**src/rtl/morse_keyer.sv**
```systemverilog
// ASCII-to-Morse keyer: takes characters over valid/ready and drives a timed on/off key line.
// Element patterns are little-endian (bit0 sent first), 0 = dot, 1 = dash.
`timescale 1ns / 1ps
module morse_keyer #(
  parameter int unsigned UNIT_CYCLES    = 1440000,
  parameter int unsigned DAH_UNITS      = 3,
  parameter int unsigned CHAR_GAP_UNITS = 3,
  parameter int unsigned WORD_GAP_UNITS = 7
) (
  input  logic       clk_24,
  input  logic       rst,
  input  logic [6:0] ascii_in,
  input  logic       in_valid,
  output logic       in_ready,
  output logic       key_out,
  output logic       busy,
  output logic       bad_char
);

  localparam int unsigned CW = (UNIT_CYCLES > 1) ? $clog2(UNIT_CYCLES) : 1;
  localparam logic [CW-1:0] CycLast  = CW'(UNIT_CYCLES - 1);
  localparam logic [3:0]    DahLoad  = 4'(DAH_UNITS - 1);
  localparam logic [3:0]    CharLoad = 4'(CHAR_GAP_UNITS - 1);
  // The preceding character already supplied its character gap.
  localparam logic [3:0]    WordLoad = 4'(WORD_GAP_UNITS - CHAR_GAP_UNITS - 1);

  typedef enum logic [2:0] {StIdle, StLoad, StMark, StSpace, StGap} state_e;

  state_e        state_q;
  logic [CW-1:0] cyc_q;
  logic [3:0]    unit_q;
  logic [2:0]    idx_q;
  logic [2:0]    len_q;
  logic [6:0]    pat_q;
  logic          space_q;
  logic          in_ready_q;
  logic          key_q;
  logic          bad_char_q;

  logic [6:0] upper;
  logic [9:0] lk_code;  // {len, elements with the first one at bit len-1}
  logic [6:0] lk_pat;
  logic       lk_space;
  logic       lk_bad;

  function automatic logic [6:0] reverse_elems(input logic [6:0] seq, input logic [2:0] len);
    logic [6:0] r;
    r = '0;
    for (int i = 0; i < 7; i++) begin
      if (i < int'(len)) r[3'(i)] = seq[3'(int'(len) - 1 - i)];
    end
    return r;
  endfunction

  always_comb begin
    upper = ascii_in;
    if (ascii_in >= 7'h61 && ascii_in <= 7'h7A) upper = ascii_in - 7'd32;
    lk_code = '0;
    case (upper)
      7'h21: lk_code = {3'd6, 7'b0101011};
      7'h22: lk_code = {3'd6, 7'b0010010};
      7'h24: lk_code = {3'd7, 7'b0001001};
      7'h26: lk_code = {3'd5, 7'b0001000};
      7'h27: lk_code = {3'd6, 7'b0011110};
      7'h28: lk_code = {3'd5, 7'b0010110};
      7'h29: lk_code = {3'd6, 7'b0101101};
      7'h2B: lk_code = {3'd5, 7'b0001010};
      7'h2C: lk_code = {3'd6, 7'b0110011};
      7'h2D: lk_code = {3'd6, 7'b0100001};
      7'h2E: lk_code = {3'd6, 7'b0010101};
      7'h2F: lk_code = {3'd5, 7'b0010010};
      7'h30: lk_code = {3'd5, 7'b0011111};
      7'h31: lk_code = {3'd5, 7'b0001111};
      7'h32: lk_code = {3'd5, 7'b0000111};
      7'h33: lk_code = {3'd5, 7'b0000011};
      7'h34: lk_code = {3'd5, 7'b0000001};
      7'h35: lk_code = {3'd5, 7'b0000000};
      7'h36: lk_code = {3'd5, 7'b0010000};
      7'h37: lk_code = {3'd5, 7'b0011000};
      7'h38: lk_code = {3'd5, 7'b0011100};
      7'h39: lk_code = {3'd5, 7'b0011110};
      7'h3A: lk_code = {3'd6, 7'b0111000};
      7'h3B: lk_code = {3'd6, 7'b0101010};
      7'h3D: lk_code = {3'd5, 7'b0010001};
      7'h3F: lk_code = {3'd6, 7'b0001100};
      7'h40: lk_code = {3'd6, 7'b0011010};
      7'h41: lk_code = {3'd2, 7'b0000001};
      7'h42: lk_code = {3'd4, 7'b0001000};
      7'h43: lk_code = {3'd4, 7'b0001010};
      7'h44: lk_code = {3'd3, 7'b0000100};
      7'h45: lk_code = {3'd1, 7'b0000000};
      7'h46: lk_code = {3'd4, 7'b0000010};
      7'h47: lk_code = {3'd3, 7'b0000110};
      7'h48: lk_code = {3'd4, 7'b0000000};
      7'h49: lk_code = {3'd2, 7'b0000000};
      7'h4A: lk_code = {3'd4, 7'b0000111};
      7'h4B: lk_code = {3'd3, 7'b0000101};
      7'h4C: lk_code = {3'd4, 7'b0000100};
      7'h4D: lk_code = {3'd2, 7'b0000011};
      7'h4E: lk_code = {3'd2, 7'b0000010};
      7'h4F: lk_code = {3'd3, 7'b0000111};
      7'h50: lk_code = {3'd4, 7'b0000110};
      7'h51: lk_code = {3'd4, 7'b0001101};
      7'h52: lk_code = {3'd3, 7'b0000010};
      7'h53: lk_code = {3'd3, 7'b0000000};
      7'h54: lk_code = {3'd1, 7'b0000001};
      7'h55: lk_code = {3'd3, 7'b0000001};
      7'h56: lk_code = {3'd4, 7'b0000001};
      7'h57: lk_code = {3'd3, 7'b0000011};
      7'h58: lk_code = {3'd4, 7'b0001001};
      7'h59: lk_code = {3'd4, 7'b0001011};
      7'h5A: lk_code = {3'd4, 7'b0001100};
      7'h5F: lk_code = {3'd6, 7'b0001101};
      default: lk_code = '0;
    endcase
    lk_pat   = reverse_elems(lk_code[6:0], lk_code[9:7]);
    lk_space = (ascii_in == 7'h20);
    lk_bad   = !lk_space && (lk_code[9:7] == 3'd0);
  end

  logic       unit_end;
  logic       last_el;
  logic [2:0] idx_nx;

  assign unit_end = (cyc_q == CycLast) && (unit_q == 4'd0);
  assign last_el  = (idx_q == len_q - 3'd1);
  assign idx_nx   = idx_q + 3'd1;

  always_ff @(posedge clk_24 or negedge rst) begin
    if (!rst) begin
      state_q    <= StIdle;
      cyc_q      <= '0;
      unit_q     <= '0;
      idx_q      <= '0;
      len_q      <= '0;
      pat_q      <= '0;
      space_q    <= 1'b0;
      in_ready_q <= 1'b0;
      key_q      <= 1'b0;
      bad_char_q <= 1'b0;
    end else begin
      if (state_q == StMark || state_q == StSpace || state_q == StGap) begin
        if (cyc_q == CycLast) begin
          cyc_q <= '0;
          if (unit_q != 4'd0) unit_q <= unit_q - 4'd1;
        end else begin
          cyc_q <= cyc_q + 1'b1;
        end
      end
      case (state_q)
        StIdle: begin
          in_ready_q <= 1'b1;
          if (in_valid && in_ready_q) begin
            in_ready_q <= 1'b0;
            pat_q      <= lk_pat;
            len_q      <= lk_code[9:7];
            space_q    <= lk_space;
            bad_char_q <= lk_bad;
            state_q    <= StLoad;
          end
        end
        StLoad: begin
          bad_char_q <= 1'b0;
          cyc_q      <= '0;
          if (bad_char_q) begin
            in_ready_q <= 1'b1;
            state_q    <= StIdle;
          end else if (space_q) begin
            unit_q  <= WordLoad;
            state_q <= StGap;
          end else begin
            idx_q   <= '0;
            unit_q  <= pat_q[0] ? DahLoad : 4'd0;
            key_q   <= 1'b1;
            state_q <= StMark;
          end
        end
        StMark: begin
          if (unit_end) begin
            key_q   <= 1'b0;
            unit_q  <= last_el ? CharLoad : 4'd0;
            state_q <= StSpace;
          end
        end
        StSpace: begin
          if (unit_end) begin
            if (last_el) begin
              in_ready_q <= 1'b1;
              state_q    <= StIdle;
            end else begin
              idx_q   <= idx_nx;
              unit_q  <= pat_q[idx_nx] ? DahLoad : 4'd0;
              key_q   <= 1'b1;
              state_q <= StMark;
            end
          end
        end
        StGap: begin
          if (unit_end) begin
            in_ready_q <= 1'b1;
            state_q    <= StIdle;
          end
        end
        default: state_q <= StIdle;
      endcase
    end
  end

  assign in_ready = in_ready_q;
  assign key_out  = key_q;
  assign busy     = (state_q != StIdle);
  assign bad_char = bad_char_q;

endmodule

```
**config.mk**
```make
export PLATFORM = asap7
export DESIGN_NAME = morse_keyer
export DESIGN_NICKNAME = d
export VERILOG_FILES = /design/src/rtl/morse_keyer.sv
export SDC_FILE = /design/constraint.sdc
export NUM_CORES = 1
export LEC_CHECK = 0
export CAP_MARGIN = 20
export CELL_PAD_IN_SITES_DETAIL_PLACEMENT = 1
export CELL_PAD_IN_SITES_GLOBAL_PLACEMENT = 2
export CORE_ASPECT_RATIO = 0.75
export CORE_MARGIN = 3
export CORE_UTILIZATION = 42
export CORNER = WC
export DETAILED_ROUTE_END_ITERATION = 16
export DONT_BUFFER_PORTS = 1
export PLACE_DENSITY_LB_ADDON = 0.15
export SYNTH_ARGS = -nofsm -noshare
export SYNTH_HDL_FRONTEND = slang
export SYNTH_SLANG_ARGS = --single-unit
```
**constraint.sdc**
```tcl
# times in ps, capacitances in fF
create_clock -name clk_24 -period 700 [get_ports clk_24]
set_input_delay 70 -clock clk_24 [delete_from_list [all_inputs] [get_ports clk_24]]
set_output_delay 70 -clock clk_24 [all_outputs]
set_load 2 [all_outputs]
```
=== Word-level counts from Yosys, hierarchy flattened ===
Memory sizes are Yosys's and may differ from the RTL's.
Cells that the tools add are included.

* Register bits: 42
* ROM bits: 1,152
* Bits of input ports: 10
* Output and inout bits: 4
* Word-level logic and storage cells: 131
* Memories: 1

{| class="wikitable"
|+ Memories
! memory !! words !! bits a word !! rd ports !! clocked after Yosys merged registers in !! wr ports !! RTL line !! source
|-
| (name not given) || 128 || 9 || 1 || 0 || 0 || 59 || <nowiki>case (upper)</nowiki>
|}

* $add $sub $neg: 9
* Magnitude comparators: 11
* Equal/unequal tests: 16
* Multiplexer cells: 61
* Reductions and logical operators: 23

{| class="wikitable"
|+ Operators by type and width
! cell !! number
|-
| $mux 21 || 3
|-
| $mux 3 || 10
|-
| $mux 4 || 7
|-
| $mux 1 || 24
|-
| $add 21x1->21 const B || 1
|-
| $eq 21x21->1 const B || 1
|-
| $lt 3x5->1 const B || 4
|-
| $ne 2x2->1 const B || 9
|-
| $bmux 1 s3 || 5
|-
| $pmux 3 s5 || 1
|-
| $pmux 4 s3 || 1
|-
| $mux 2 || 5
|-
| $reduce_and 5->1 || 2
|-
| $reduce_bool 4->1 || 2
|-
| $eq 7x6->1 const B || 1
|-
| $ge 7x7->1 const B || 1
|-
| $le 7x7->1 const B || 1
|-
| $mux 7 || 1
|-
| $sub 7x6->7 const B || 1
|-
| $eq 3x2->1 const B || 2
|-
| $logic_not 3->1 || 2
|-
| $lt 1x3->1 const A || 2
|-
| $lt 2x3->1 const A || 2
|-
| $pmux 3 s2 || 1
|-
| other kinds (21) || 31
|}

=== Longest topological paths before layout ===
Gate-level depths: netlist of run 1.
An unclocked memory read counts as a cell.

* Depth in word-level cells: 10
* Depth in mapped cells: 11
* Gate-level depth less buffers: 8

=== Worst setup path after synthesis of run 1 ===
No wires, ideal clock.

* Path type: register to register
* From: register cyc_q[0]
* To: register cyc_q[20]
* Library setup time: 34.6 ps
* Arrival: 518.1 ps
* Path slack: 147.3 ps
* Cell stages (with the launch flop): 8
* Path through: DFFASRHQNx1 > OR5x1 > OR2x2 > OR5x1 > OR4x1 > NOR2x1 > AND4x1 > AO21x1

* Word-level cells in the longest chain between the ends: 4
* Elaborated cells on any way between the ends: 5
* Those cells by class: add/sub: 1; eq/ne: 1; mux: 3

{| class="wikitable"
|+ RTL lines
! item !! RTL line !! source
|-
| start, declared || 30 || <nowiki>logic [CW-1:0] cyc_q;</nowiki>
|-
| start signal, assigned || 147 || <nowiki>cyc_q <= cyc_q + 1'b1;</nowiki>
|-
| $add 21x1->21 or $eq 21x21->1 (tied branches) || 147, 143 ||
|-
| $mux 21 (*) || 143 || <nowiki>if (cyc_q == CycLast) begin</nowiki>
|-
| $mux 21 (*) || 142 || <nowiki>if (state_q == StMark || state_q == StSpace || state_q == StGap) begin</nowiki>
|-
| $mux 21 (*) || 150 || <nowiki>case (state_q)</nowiki>
|}

Mark *: on every way between the ends. The rest lies on a longest branch, timed or not. The select of a mux whose other input is x is not followed.
A chain may end at the register's enable or synchronous reset.

=== Worst setup path after layout of run 1 ===
Ends and elaborated chain as after synthesis.

==> results by group, run 1 <==
Logic synthesis
  • Seq/Total Area, Yosys: ~29%
  • Top_reg_cell synth: DFFASRHQNx1
  • Synth area leaders: DFFASRHQNx1 29%, AO21x1 6.5%, AND3x1 6.3%
  • Top-count cell post-synth: DFFASRHQNx1
  • Post-Syn Area: between 50 and 60 sq um
  • Synth Register Bits: 42
  • Yosys warns: 1
  • Ys async rst share: 100%
  • Leading area contributor after synthesis: DFFASRHQNx1
  • Synth top cells by count: 42 x DFFASRHQNx1, 40 x AO21x1, 39 x AND3x1, 38 x NAND2x1, 37 x INVx1
  • Post-Syn Area per Cell: 0.122 sq um
  • Distinct cell type count after synthesis: 38
  • Share of the synthesized area in the top cell type: slightly below 30%
  • Post-Synthesis Cells: 443

Detailed routing
  • Top sig layer: M5
  • Antenna Violating Nets Remaining: 0
  • Initial DRC count: 90
  • M3 wirelength from detailed routing: approximately 510 um
  • M4 wire length: 100 um
  • Wire length per cell: between 2 and 2.5 um
  • DRT Wirelength: around 1.2 mm
  • DR vias/cell: 7.68
  • M2 wire length: ~560 um
  • DRC viols: 0
  • Detailed-route via count: roughly 4100
  • Drt pass-1 iters: 4

Floorplan
  • Die H: ~16 um
  • Std-Cell Rows: 35
  • I/O Pins: 14
  • DIE AREA: about 300 sq um
  • Area of the core: approximately 120 sq um
  • Die extent in x: roughly 19 um
  • Starting Density: a little over two fifths

Clock tree
  • H-tree Lvls: 2
  • CTS tree: built
  • CTS root buffer: BUFx4
  • Number of buffers created by CTS: 5
  • Clock Path Buffers: 2
  • Clock Sinks: 42
  • Clk slew on worst S/H paths: about 38 ps
  • Worst-skew pair later-pin latency: 83 ps

Timing
  • Final setup fails: 0
  • Final Skew: between 6 and 7 ps
  • F_max: ~1700 MHz
  • Setup ws final: about 120 ps
  • Final Slew Violations: 0
  • Final hold vios: 0
  • Final period util: 82.8%
  • Max-slew headroom: 45.6%
  • Tmin final: roughly 580 ps
  • RSZ-0062 raised after global routing: no
  • Sum Neg Setup Slack: 0 ps
  • Worst-Margin Slew: approximately 170 ps

Global routing
  • Grt total ovfl: 0
  • Largest net degree at the start of global routing: between 40 and 50
  • GRT Resource Usage Total: around 4.8%
  • Global-route wire length before repair: around 1.9 mm
  • Vias in the first global route: 3710

Setup path
  • Worst path cell trace: OR5x1 > OR2x2 > OR5x1 > OR4x1 > NOR2x1 > AND4x1 > AO21x1
  • Worst path required time: 756 ps
  • Critical Path End: cyc_q[20]
  • Delay of the slowest cell on the worst path: 121 ps
  • CP arrival: 635 ps
  • CP max stage cell: DFFASRHQNx1
  • Critical Path Sink Type: register
  • Worst reg2reg setup slack: between 100 and 150 ps
  • Crit-path leading delay family: simple AND/OR/NAND/NOR gates
  • Critical path class: reg2reg
  • Crit path from: cyc_q[0]
  • CP dominant cell by count: OR5x1
  • Crit path depth: 7
  • Reg2Reg Depth: 7
  • Reg2reg end: cyc_q[20]
  • CP Max Fanout: 5
  • R2R Path Start: cyc_q[0]
  • CP bufs+invs: 0
  • Startpoint types: register

Final layout
  • Share of cells above drive strength 1: 21.9%
  • Utilization after layout: 46.2%
  • Layout area overhead: 5.17%
  • ANT cells: 0
  • Final net count: 475
  • Design area: roughly 57 sq um

Placement
  • Post-DP Area: 55.8 sq um
  • Place WS: 120 ps
  • Post-DP HPWL: 912 um
  • Routability cong.: 0.555
  • IO buf count: 0

Min path
  • Hold Crit Class: in2async

Power and ir drop
  • PD cells: between 3000 and 4000 nW/um^2
  • Max VDD drop: about 1200 uV
  • P_leak: approximately 570 nW

Job
  • Max-cap violations: 0

Outcome
  • Outcome: finished clean
## flip-flops by register name, indices dropped and copies added, names as in the netlist
signal,count
key_out,1
bad_char,1
space_q,1
in_ready,1
len_q,3
unit_q,4
cyc_q,21
idx_q,3
pat_q,4
state_q,3
## worst min-delay path by stage
| stage | start | endpoint | slack (ps) | cells after the start |
|---|---|---|---|---|
| final | rst | cyc_q[13] | 8 | 2 |
| after global routing | rst | cyc_q[13] | 6 | 2 |
| after CTS | rst | cyc_q[12] | 7 | 2 |
| after detailed placement | rst | cyc_q[12] | 44 | 0 |
| after global placement | rst | cyc_q[12] | 44 | 0 |
| after floorplan | rst | bad_char | 42 | 0 |
## stage by stage
stage                     hold WS, ps  total power [mW]  cells
after floorplan                  41.8             0.177    484
after global placement           43.9             0.183    526
after detailed placement         44.1             0.184    526
after CTS                        6.80             0.224    536
after global routing             5.72             0.233    536
final                            7.70             0.222    536
## power breakdown
group	leakage (nW)	internal, mW	switching (mW)	total [mW]
Sequential	89.0	0.0644	0.0166	0.0812
Combinational	462	0.0530	0.0494	0.103
Clock	17.8	0.0199	0.0181	0.0380
Total	569	0.137	0.0841	0.222
## layout by cell type, fill, tap and decap left out, types with 3 or more instances in the layout
cell type	count
AND3x1	39
OR3x1	21
NAND2x1	38
XOR2x2	5
TIEHIx1	42
AO221x1	9
OA222x2	3
DFFASRHQNx1	42
BUFx4	5
AND2x2	23
NOR2x1	18
AOI21x1	12
OA211x2	6
INVx1	37
AO22x1	7
AO32x1	5
XNOR2x2	5
AO21x1	40
AND4x1	10
OR4x1	10
OA21x2	30
OAI21x1	18
OR5x1	5
OR2x2	13
## what timing repair did
| action | CTS | global route |
|---|---|---|
| setup buffers | 0 | 0 |
| hold buffers | 2 | 0 |
| hold endpoints to repair | 42 | 0 |
## kinds of logic after synthesis
logic type	synth area share, %
buffers and inverters	7.37
other	0.0807
AO/OA/AOI/OAI	29.5
XOR/XNOR	2.96
flip-flops	29.4
AND/OR/NAND/NOR	30.7
## layout make-up
cell class	count	area, sq um
Timing Repair Buffer	3	0.292
Tap cell	70	2.04
Multi-Input combinational cell	333	34.2
Clock inverter	1	0.0729
Sequential cell	42	15.9
Inverter	38	1.68
Clock buffer	7	0.919
Tie cell	42	1.84
Fill cell	822	66.5
## routing by layer
| layer | track usage (%) | vias to the layer above |
|---|---|---|
| M7 | 0 | - |
| M6 | 0 | 0 |
| M5 | 1.22 | 0 |
| M4 | 1.57 | 19 |
| M3 | 8.02 | 184 |
| M2 | 12.6 | 2326 |
| M1 | - | 1590 |
No activity file was read; power rests on OpenSTA's default activity.
==> run 2: changes to the inputs <==
--- a/config.mk
+++ b/config.mk
@@ -10,7 +10,7 @@
 export CELL_PAD_IN_SITES_GLOBAL_PLACEMENT = 2
 export CORE_ASPECT_RATIO = 0.75
 export CORE_MARGIN = 3
-export CORE_UTILIZATION = 42
+export CORE_UTILIZATION = 38
 export CORNER = WC
 export DETAILED_ROUTE_END_ITERATION = 16
 export DONT_BUFFER_PORTS = 1
==> constraint.sdc (replaced) <==
# times in ps, capacitances in fF
create_clock -name clk_24 -period 490 [get_ports clk_24]
set_input_delay 49 -clock clk_24 [delete_from_list [all_inputs] [get_ports clk_24]]
set_output_delay 49 -clock clk_24 [all_outputs]
set_load 2 [all_outputs]
==> results by group, run 2 (same netlist as run 1, synthesis figures left out) <==
Detailed routing
  • M4 wire length: 99 um (-1.0%)
  • DRC viols: 0 (unchanged)
  • Detailed-route via count: 4421 (+7.3%)
  • Antenna Violating Nets Remaining: 0 (unchanged)
  • Initial DRC count: 88 (-2.2%)
  • M2 wire length: 595 um (+5.7%)
  • DR vias/cell: 7.54 (-1.8%)
  • DRT Wirelength: 1.31 mm (+7.7%)
  • Wire length per cell: 2.23 um (-1.5%)
  • M3 wirelength from detailed routing: 590 um (+15%)
  • Drt pass-1 iters: 3 (-1)

Floorplan
  • DIE AREA: 323 sq um (+6.8%)
  • Area of the core: 137 sq um (+11%)
  • Starting Density: 39.6% (-4.3 points)
  • Die H: 16.3 um (+3.2%)
  • Std-Cell Rows: 37 (+5.7%)
  • I/O Pins: 14 (unchanged)
  • Die extent in x: 19.8 um (+3.5%)

Clock tree
  • Number of buffers created by CTS: 5 (unchanged)
  • H-tree Lvls: 2 (unchanged)
  • Clock Sinks: 42 (unchanged)
  • CTS tree: built
  • Clock Path Buffers: 2 (unchanged)
  • Worst-skew pair later-pin latency: 84 ps (about the same)
  • CTS root buffer: BUFx4
  • Clk slew on worst S/H paths: 40 ps (+2 ps)

Power and ir drop
  • PD cells: 5380 nW/um^2 (+38%)
  • Max VDD drop: 1590 uV (+35%)
  • Final Power: 326 uW (+47%)
  • P_leak: 641 nW (+13%)

Final layout
  • Share of cells above drive strength 1: 29.7% (+7.8 points)
  • Layout area overhead: 11.7%
  • Commonest non-fill, non-tap cells in the layout: 46 x BUFx2, 42 x DFFASRHQNx1, 42 x TIEHIx1, 40 x AO21x1, 38 x AND3x1
  • Fill count: 908 (+10%)
  • ANT cells: 0 (unchanged)
  • Utilization after layout: 44.2% (-2.0 points)
  • Most flop-heavy register: cyc_q
  • Max reg flops: 21 (unchanged)
  • Final net count: 521 (+9.7%)
  • Sequential cell area: 15.9 sq um (unchanged)
  • Commonest non-fill, non-tap cell in the layout: BUFx2
  • Biggest regs: cyc_q (21), pat_q (4), unit_q (4)
  • Multi-input gate area: 34.4 sq um (+0.47%)

Outcome
  • Outcome: finished, violations left
  • Failing checks: negative setup slack

Placement
  • IO buf count: 0 (unchanged)
  • Post-DP HPWL: 1.01 mm (+11%)
  • Routability cong.: 0.548 (-1.2%)
  • Place WS: -6.25 ps (-126 ps)

Setup path
  • R2R Path Start: cyc_q[0]
  • CP Max Fanout: 3 (-2)
  • Reg2reg end: cyc_q[20]
  • CP dominant cell by count: OR5x1
  • Critical Path End: cyc_q[20]
  • Crit path from: cyc_q[0]
  • Startpoint types: register
  • Delay of the slowest cell on the worst path: 98 ps (-23 ps)
  • Crit path depth: 7 (unchanged)
  • Critical path class: reg2reg
  • CP max stage cell: DFFASRHQNx1
  • CP arrival: 554 ps (-81 ps)
  • CP bufs+invs: 0 (unchanged)
  • Worst path required time: 548 ps (-208 ps)
  • Worst reg2reg setup slack: -6 ps (-127 ps)
  • Worst path cell trace: OR5x1 > OR2x2 > OR5x1 > OR4x1 > NOR2x1 > AND4x1 > AO21x1
  • Reg2Reg Depth: 7 (unchanged)
  • Critical Path Sink Type: register
  • Crit-path leading delay family: simple AND/OR/NAND/NOR gates

Timing
  • F_max: 2020 MHz (+17%)
  • Final Slew Violations: 0 (unchanged)
  • Final period util: 101% (+18 points)
  • Tmin final: 496 ps (-83.5 ps)
  • Final hold vios: 0 (unchanged)
  • RSZ-0062 raised after global routing: yes
  • Max-slew headroom: 61.5% (+16 points)
  • Setup ws final: -6.08 ps (-127 ps)
  • Final Skew: 7.09 ps (+0.948 ps)
  • Final setup fails: 1 (+1)
  • Worst-Margin Slew: 123 ps (-50.9 ps)

Global routing
  • Vias in the first global route: 4016 (+8.2%)
  • Global-route wire length before repair: 2.07 mm (+7.3%)
  • Largest net degree at the start of global routing: 43 (unchanged)
  • Grt total ovfl: 0 (unchanged)
  • GRT Resource Usage Total: 4.87% (+0.070 points)

Job
  • Max-cap violations: 0 (unchanged)

Min path
  • Hold Crit Class: in2async
==> run 2: cell types whose count changed in the layout (fill, tap and decap cells not counted), sizes merged <==
cell / change
BUF: +46
==> run 2: timing repair <==
action,in CTS,in global routing
setup buffers,2,2
hold buffers,3,0
endpoints found under the hold margin,42,0
setup endpoints to repair,3,11
pin swaps,1,3
==> run 2: layer usage <==
layer  up-vias  global-route usage (%)  share of wire (%)
M1        1682                       -                  -
M2        2515                    12.7                 45
M3         204                    8.65                 45
M4          20                    1.41                7.6
M5           0                   0.845                1.8
M6           0                       0                  0
M7           -                       0                  0
==> run 2: worst min-delay path, stage by stage <==
cell and delay [ps]:
BUFx2 20, BUFx6f 21, BUFx6f 49
==> run 2: power by group <==
part	switching (mW)	internal (mW)	leakage [nW]
clock	0.0272	0.0182	11.2
combinational	0.0821	0.0879	541
sequential	0.0176	0.0920	89.0
==> run 2: worst min-delay path by stage <==
| stage | endpoint | depth (start not counted) | from |
|---|---|---|---|
| after floorplan | bad_char | 0 | rst |
| after global placement | cyc_q[12] | 0 | rst |
| after detailed placement | cyc_q[12] | 0 | rst |
| after CTS | cyc_q[11] | 3 | rst |
| after global routing | cyc_q[11] | 3 | rst |
| final | cyc_q[11] | 3 | rst |
==> run 2: area by class of cell <==
class,instances,share of cell area (%)
clock inverter,1,0.120
multi-input combinational,333,56.8
tie,42,3.03
inverter,38,2.77
clock buffer,7,1.08
timing repair buffer,49,6.31
sequential,42,26.3
tap,74,3.56
==> run 2: through the flow <==
stage	setup TNS (ps)	cell area, sq um	cells	hold slack [ps]
final	-6.08	60.5	586	3.78
after global routing	-37.8	60.5	586	3.97
after CTS	-6.60	60.3	584	6.67
after detailed placement	-7.72	59.0	571	23.1
after global placement	0	59.0	571	23.1
after floorplan	-198	56.3	484	20.8
==> run 3: changes to the inputs <==
--- a/config.mk
+++ b/config.mk
@@ -5,6 +5,7 @@
 export SDC_FILE = /design/constraint.sdc
 export NUM_CORES = 1
 export LEC_CHECK = 0
+export ABC_AREA = 1
 export CAP_MARGIN = 20
 export CELL_PAD_IN_SITES_DETAIL_PLACEMENT = 1
 export CELL_PAD_IN_SITES_GLOBAL_PLACEMENT = 2
==> results by group, run 3 <==
Clock tree
  • CTS tree: built
  • Worst-skew pair later-pin latency: 81 ps (-2 ps)
  • Clock Path Buffers: 2 (unchanged)
  • Number of buffers created by CTS: 5 (unchanged)
  • CTS root buffer: BUFx4
  • Clock Sinks: 42 (unchanged)
  • Clk slew on worst S/H paths: 37 ps (-3 ps)
  • H-tree Lvls: 2 (unchanged)

Detailed routing
  • Wire length per cell: 2.06 um (-7.6%)
  • Antenna Violating Nets Remaining: 0 (unchanged)
  • Drt pass-1 iters: 4 (+1)
  • DR vias/cell: 6.66 (-12%)
  • Detailed-route via count: 4317 (-2.4%)
  • Initial DRC count: 50 (-43%)
  • DRT Wirelength: 1.34 mm (+2.1%)
  • DRC viols: 0 (unchanged)

Timing
  • Final setup fails: 0 (-1)
  • Tmin final: 461 ps (-34.9 ps)
  • Max-slew headroom: 61.4% (-0.094 points)
  • RSZ-0062 raised after global routing: no
  • Sum Neg Setup Slack: 0 ps (+6.08 ps)
  • Worst hold margin: 3.45 ps (-0.329 ps)
  • F_max: 2170 MHz (+7.6%)
  • Final hold vios: 0 (unchanged)
  • Final Skew: 5.55 ps (-1.54 ps)
  • Worst-Margin Slew: 123 ps (+0.300 ps)
  • Final period util: 94.1% (-7.1 points)
  • Final Slew Violations: 0 (unchanged)

Global routing
  • GRT Resource Usage Total: 4.79% (-0.077 points)
  • Vias in the first global route: 4201 (+4.6%)
  • Grt total ovfl: 0 (unchanged)
  • Global-route wire length before repair: 2.16 mm (+4.1%)
  • Largest net degree at the start of global routing: 43 (unchanged)

Power and ir drop
  • PD cells: 5330 nW/um^2 (-0.88%)
  • P_leak: 654 nW (+1.9%)
  • Max VDD drop: 1740 uV (+9.7%)

Setup path
  • Critical path class: reg2reg
  • CP arrival: 514 ps (-40 ps)
  • Reg2reg end: cyc_q[10]
  • Startpoint types: register
  • Crit path from: state_q[2]
  • R2R Path Start: state_q[2]
  • Reg2Reg Depth: 8 (+1)
  • Critical Path Sink Type: register
  • Critical Path End: cyc_q[10]
  • Worst path required time: 543 ps (-5 ps)
  • CP Max Fanout: 8 (+5)
  • Worst reg2reg setup slack: 29 ps (+35 ps)

Floorplan
  • Std-Cell Rows: 39 (+5.4%)
  • I/O Pins: 14 (unchanged)
  • DIE AREA: 342 sq um (+5.7%)
  • Starting Density: 39.1% (-0.48 points)
  • Die H: 16.8 um (+2.7%)
  • Die extent in x: 20.4 um (+2.9%)
  • Area of the core: 151 sq um (+10%)

Final layout
  • Utilization after layout: 43.1% (-1.1 points)
  • ANT cells: 0 (unchanged)
  • Layout area overhead: 10.2%
  • Share of cells above drive strength 1: 17.7% (-12 points)
  • Final net count: 581 (+12%)
  • Biggest regs: cyc_q (21), pat_q (4), unit_q (4)
  • Commonest non-fill, non-tap cell in the layout: NAND2x1
  • Fin cells: 648 (+11%)
  • Most flop-heavy register: cyc_q
  • Commonest non-fill, non-tap cells in the layout: 88 x NAND2x1, 67 x INVx1, 49 x NOR2x1
  • Max reg flops: 21 (unchanged)

Logic synthesis
  • Top-count cell post-synth: NAND2x1
  • Synth area leaders: DFFASRHQNx1 27%, NAND2x1 13%, OAI21x1 8.3%
  • Ys async rst share: 100% (unchanged)
  • Yosys warns: 1 (unchanged)
  • Share of the synthesized area in the top cell type: 27.0% (-2.3 points)
  • Post-Synthesis Cells: 504 (+14%)
  • Seq/Total Area, Yosys: 27.0% (-2.3 points)
  • Synth Register Bits: 42 (unchanged)
  • Leading area contributor after synthesis: DFFASRHQNx1
  • Synth top cells by count: 88 x NAND2x1, 70 x INVx1, 51 x NOR2x1, 42 x DFFASRHQNx1, 42 x OAI21x1
  • Distinct cell type count after synthesis: 35 (-7.9%)
  • Post-Syn Area: 58.9 sq um (+8.6%)
  • Post-Syn Area per Cell: 0.117 sq um (-4.5%)
  • Top_reg_cell synth: DFFASRHQNx1

Placement
  • DP Cell Count: 636 (+11%)
  • Routability cong.: 0.572 (+4.4%)
  • IO buf count: 0 (unchanged)
  • Post-DP HPWL: 1.10 mm (+8.6%)

Min path
  • Hold Crit Class: in2reg

Outcome
  • Outcome: finished clean

Job
  • Max-cap violations: 0 (unchanged)
-- run 3: cell count changes after synthesis, moves of 14 or more --
cell	delta
NAND2x1	+50
AOI21x1	+29
OAI21x1	+24
INVx1	+33
OA21x2	-21
AO21x1	-14
BUFx2	-18
NOR2x1	+33
-- run 3: per-layer routing --
metal	routed length (um)	share of wire, %	up-vias	GRT usage [%]
M6	0	0	0	0
M3	542	41	158	7.85
M7	0	0	-	0
M5	12	0.90	0	0.466
M4	131	9.8	15	1.96
M2	651	49	2417	13.1
M1	-	-	1727	-
-- run 3: power by group --
group | total (mW) | internal [mW] | switching, mW
sequential | 0.113 | 0.0946 | 0.0187
combinational | 0.188 | 0.0791 | 0.109
clock | 0.0441 | 0.0198 | 0.0243
total | 0.346 | 0.193 | 0.152
-- run 3: worst min path at each step --
stage,slack [ps],depth (start not counted),end,from
floorplan,21,0,bad_char,rst
detailed placement,23,0,unit_q[2],rst
CTS,2,2,in_ready,in_valid
global placement,23,0,unit_q[2],rst
finish,3,2,in_ready,in_valid
global route,2,2,in_ready,in_valid
-- run 3: metrics by stage --
stage	power, mW	area (sq um)	worst slack (ps)
after detailed placement	0.301	63.3	15.0
after global routing	0.364	64.9	6.14
after global placement	0.299	63.3	23.8
after floorplan	0.279	60.7	7.95
after CTS	0.348	64.4	8.70
final	0.346	64.9	28.8
-- run 3: worst max-delay path, stage by stage, from the launching register on --
cell         delay, ps
DFFASRHQNx1        102
BUFx2               46
OR3x1               56
AND3x1              43
INVx5               30
NAND2x1             35
OR3x1               57
NAND2x1             19
AND3x1              41
-- run 3: timing repair --
action                                 4_1_cts  5_1_grt
hold buffers                                 3        0
setup endpoints to repair                    0        4
endpoints found under the hold margin       42        0
setup buffers                                0        3
-- run 3: logic make-up after synthesis --
| group | share of synthesized area [%] |
|---|---|
| buf+inv | 9.16 |
| compound gates | 25.3 |
| xor+xnor | 2.45 |
| simple gates | 36.0 |
| other cells | 0.0743 |
| flops | 27.0 |
-- run 3: final cells by class --
cell class | instances | area (sq um)
multi-input combinational | 368 | 37.7
fill | 1032 | 85.8
tap | 78 | 2.27
inverter | 76 | 3.53
sequential | 42 | 15.9
tie | 42 | 1.84
clock buffer | 6 | 0.685
timing repair buffer | 36 | 2.93
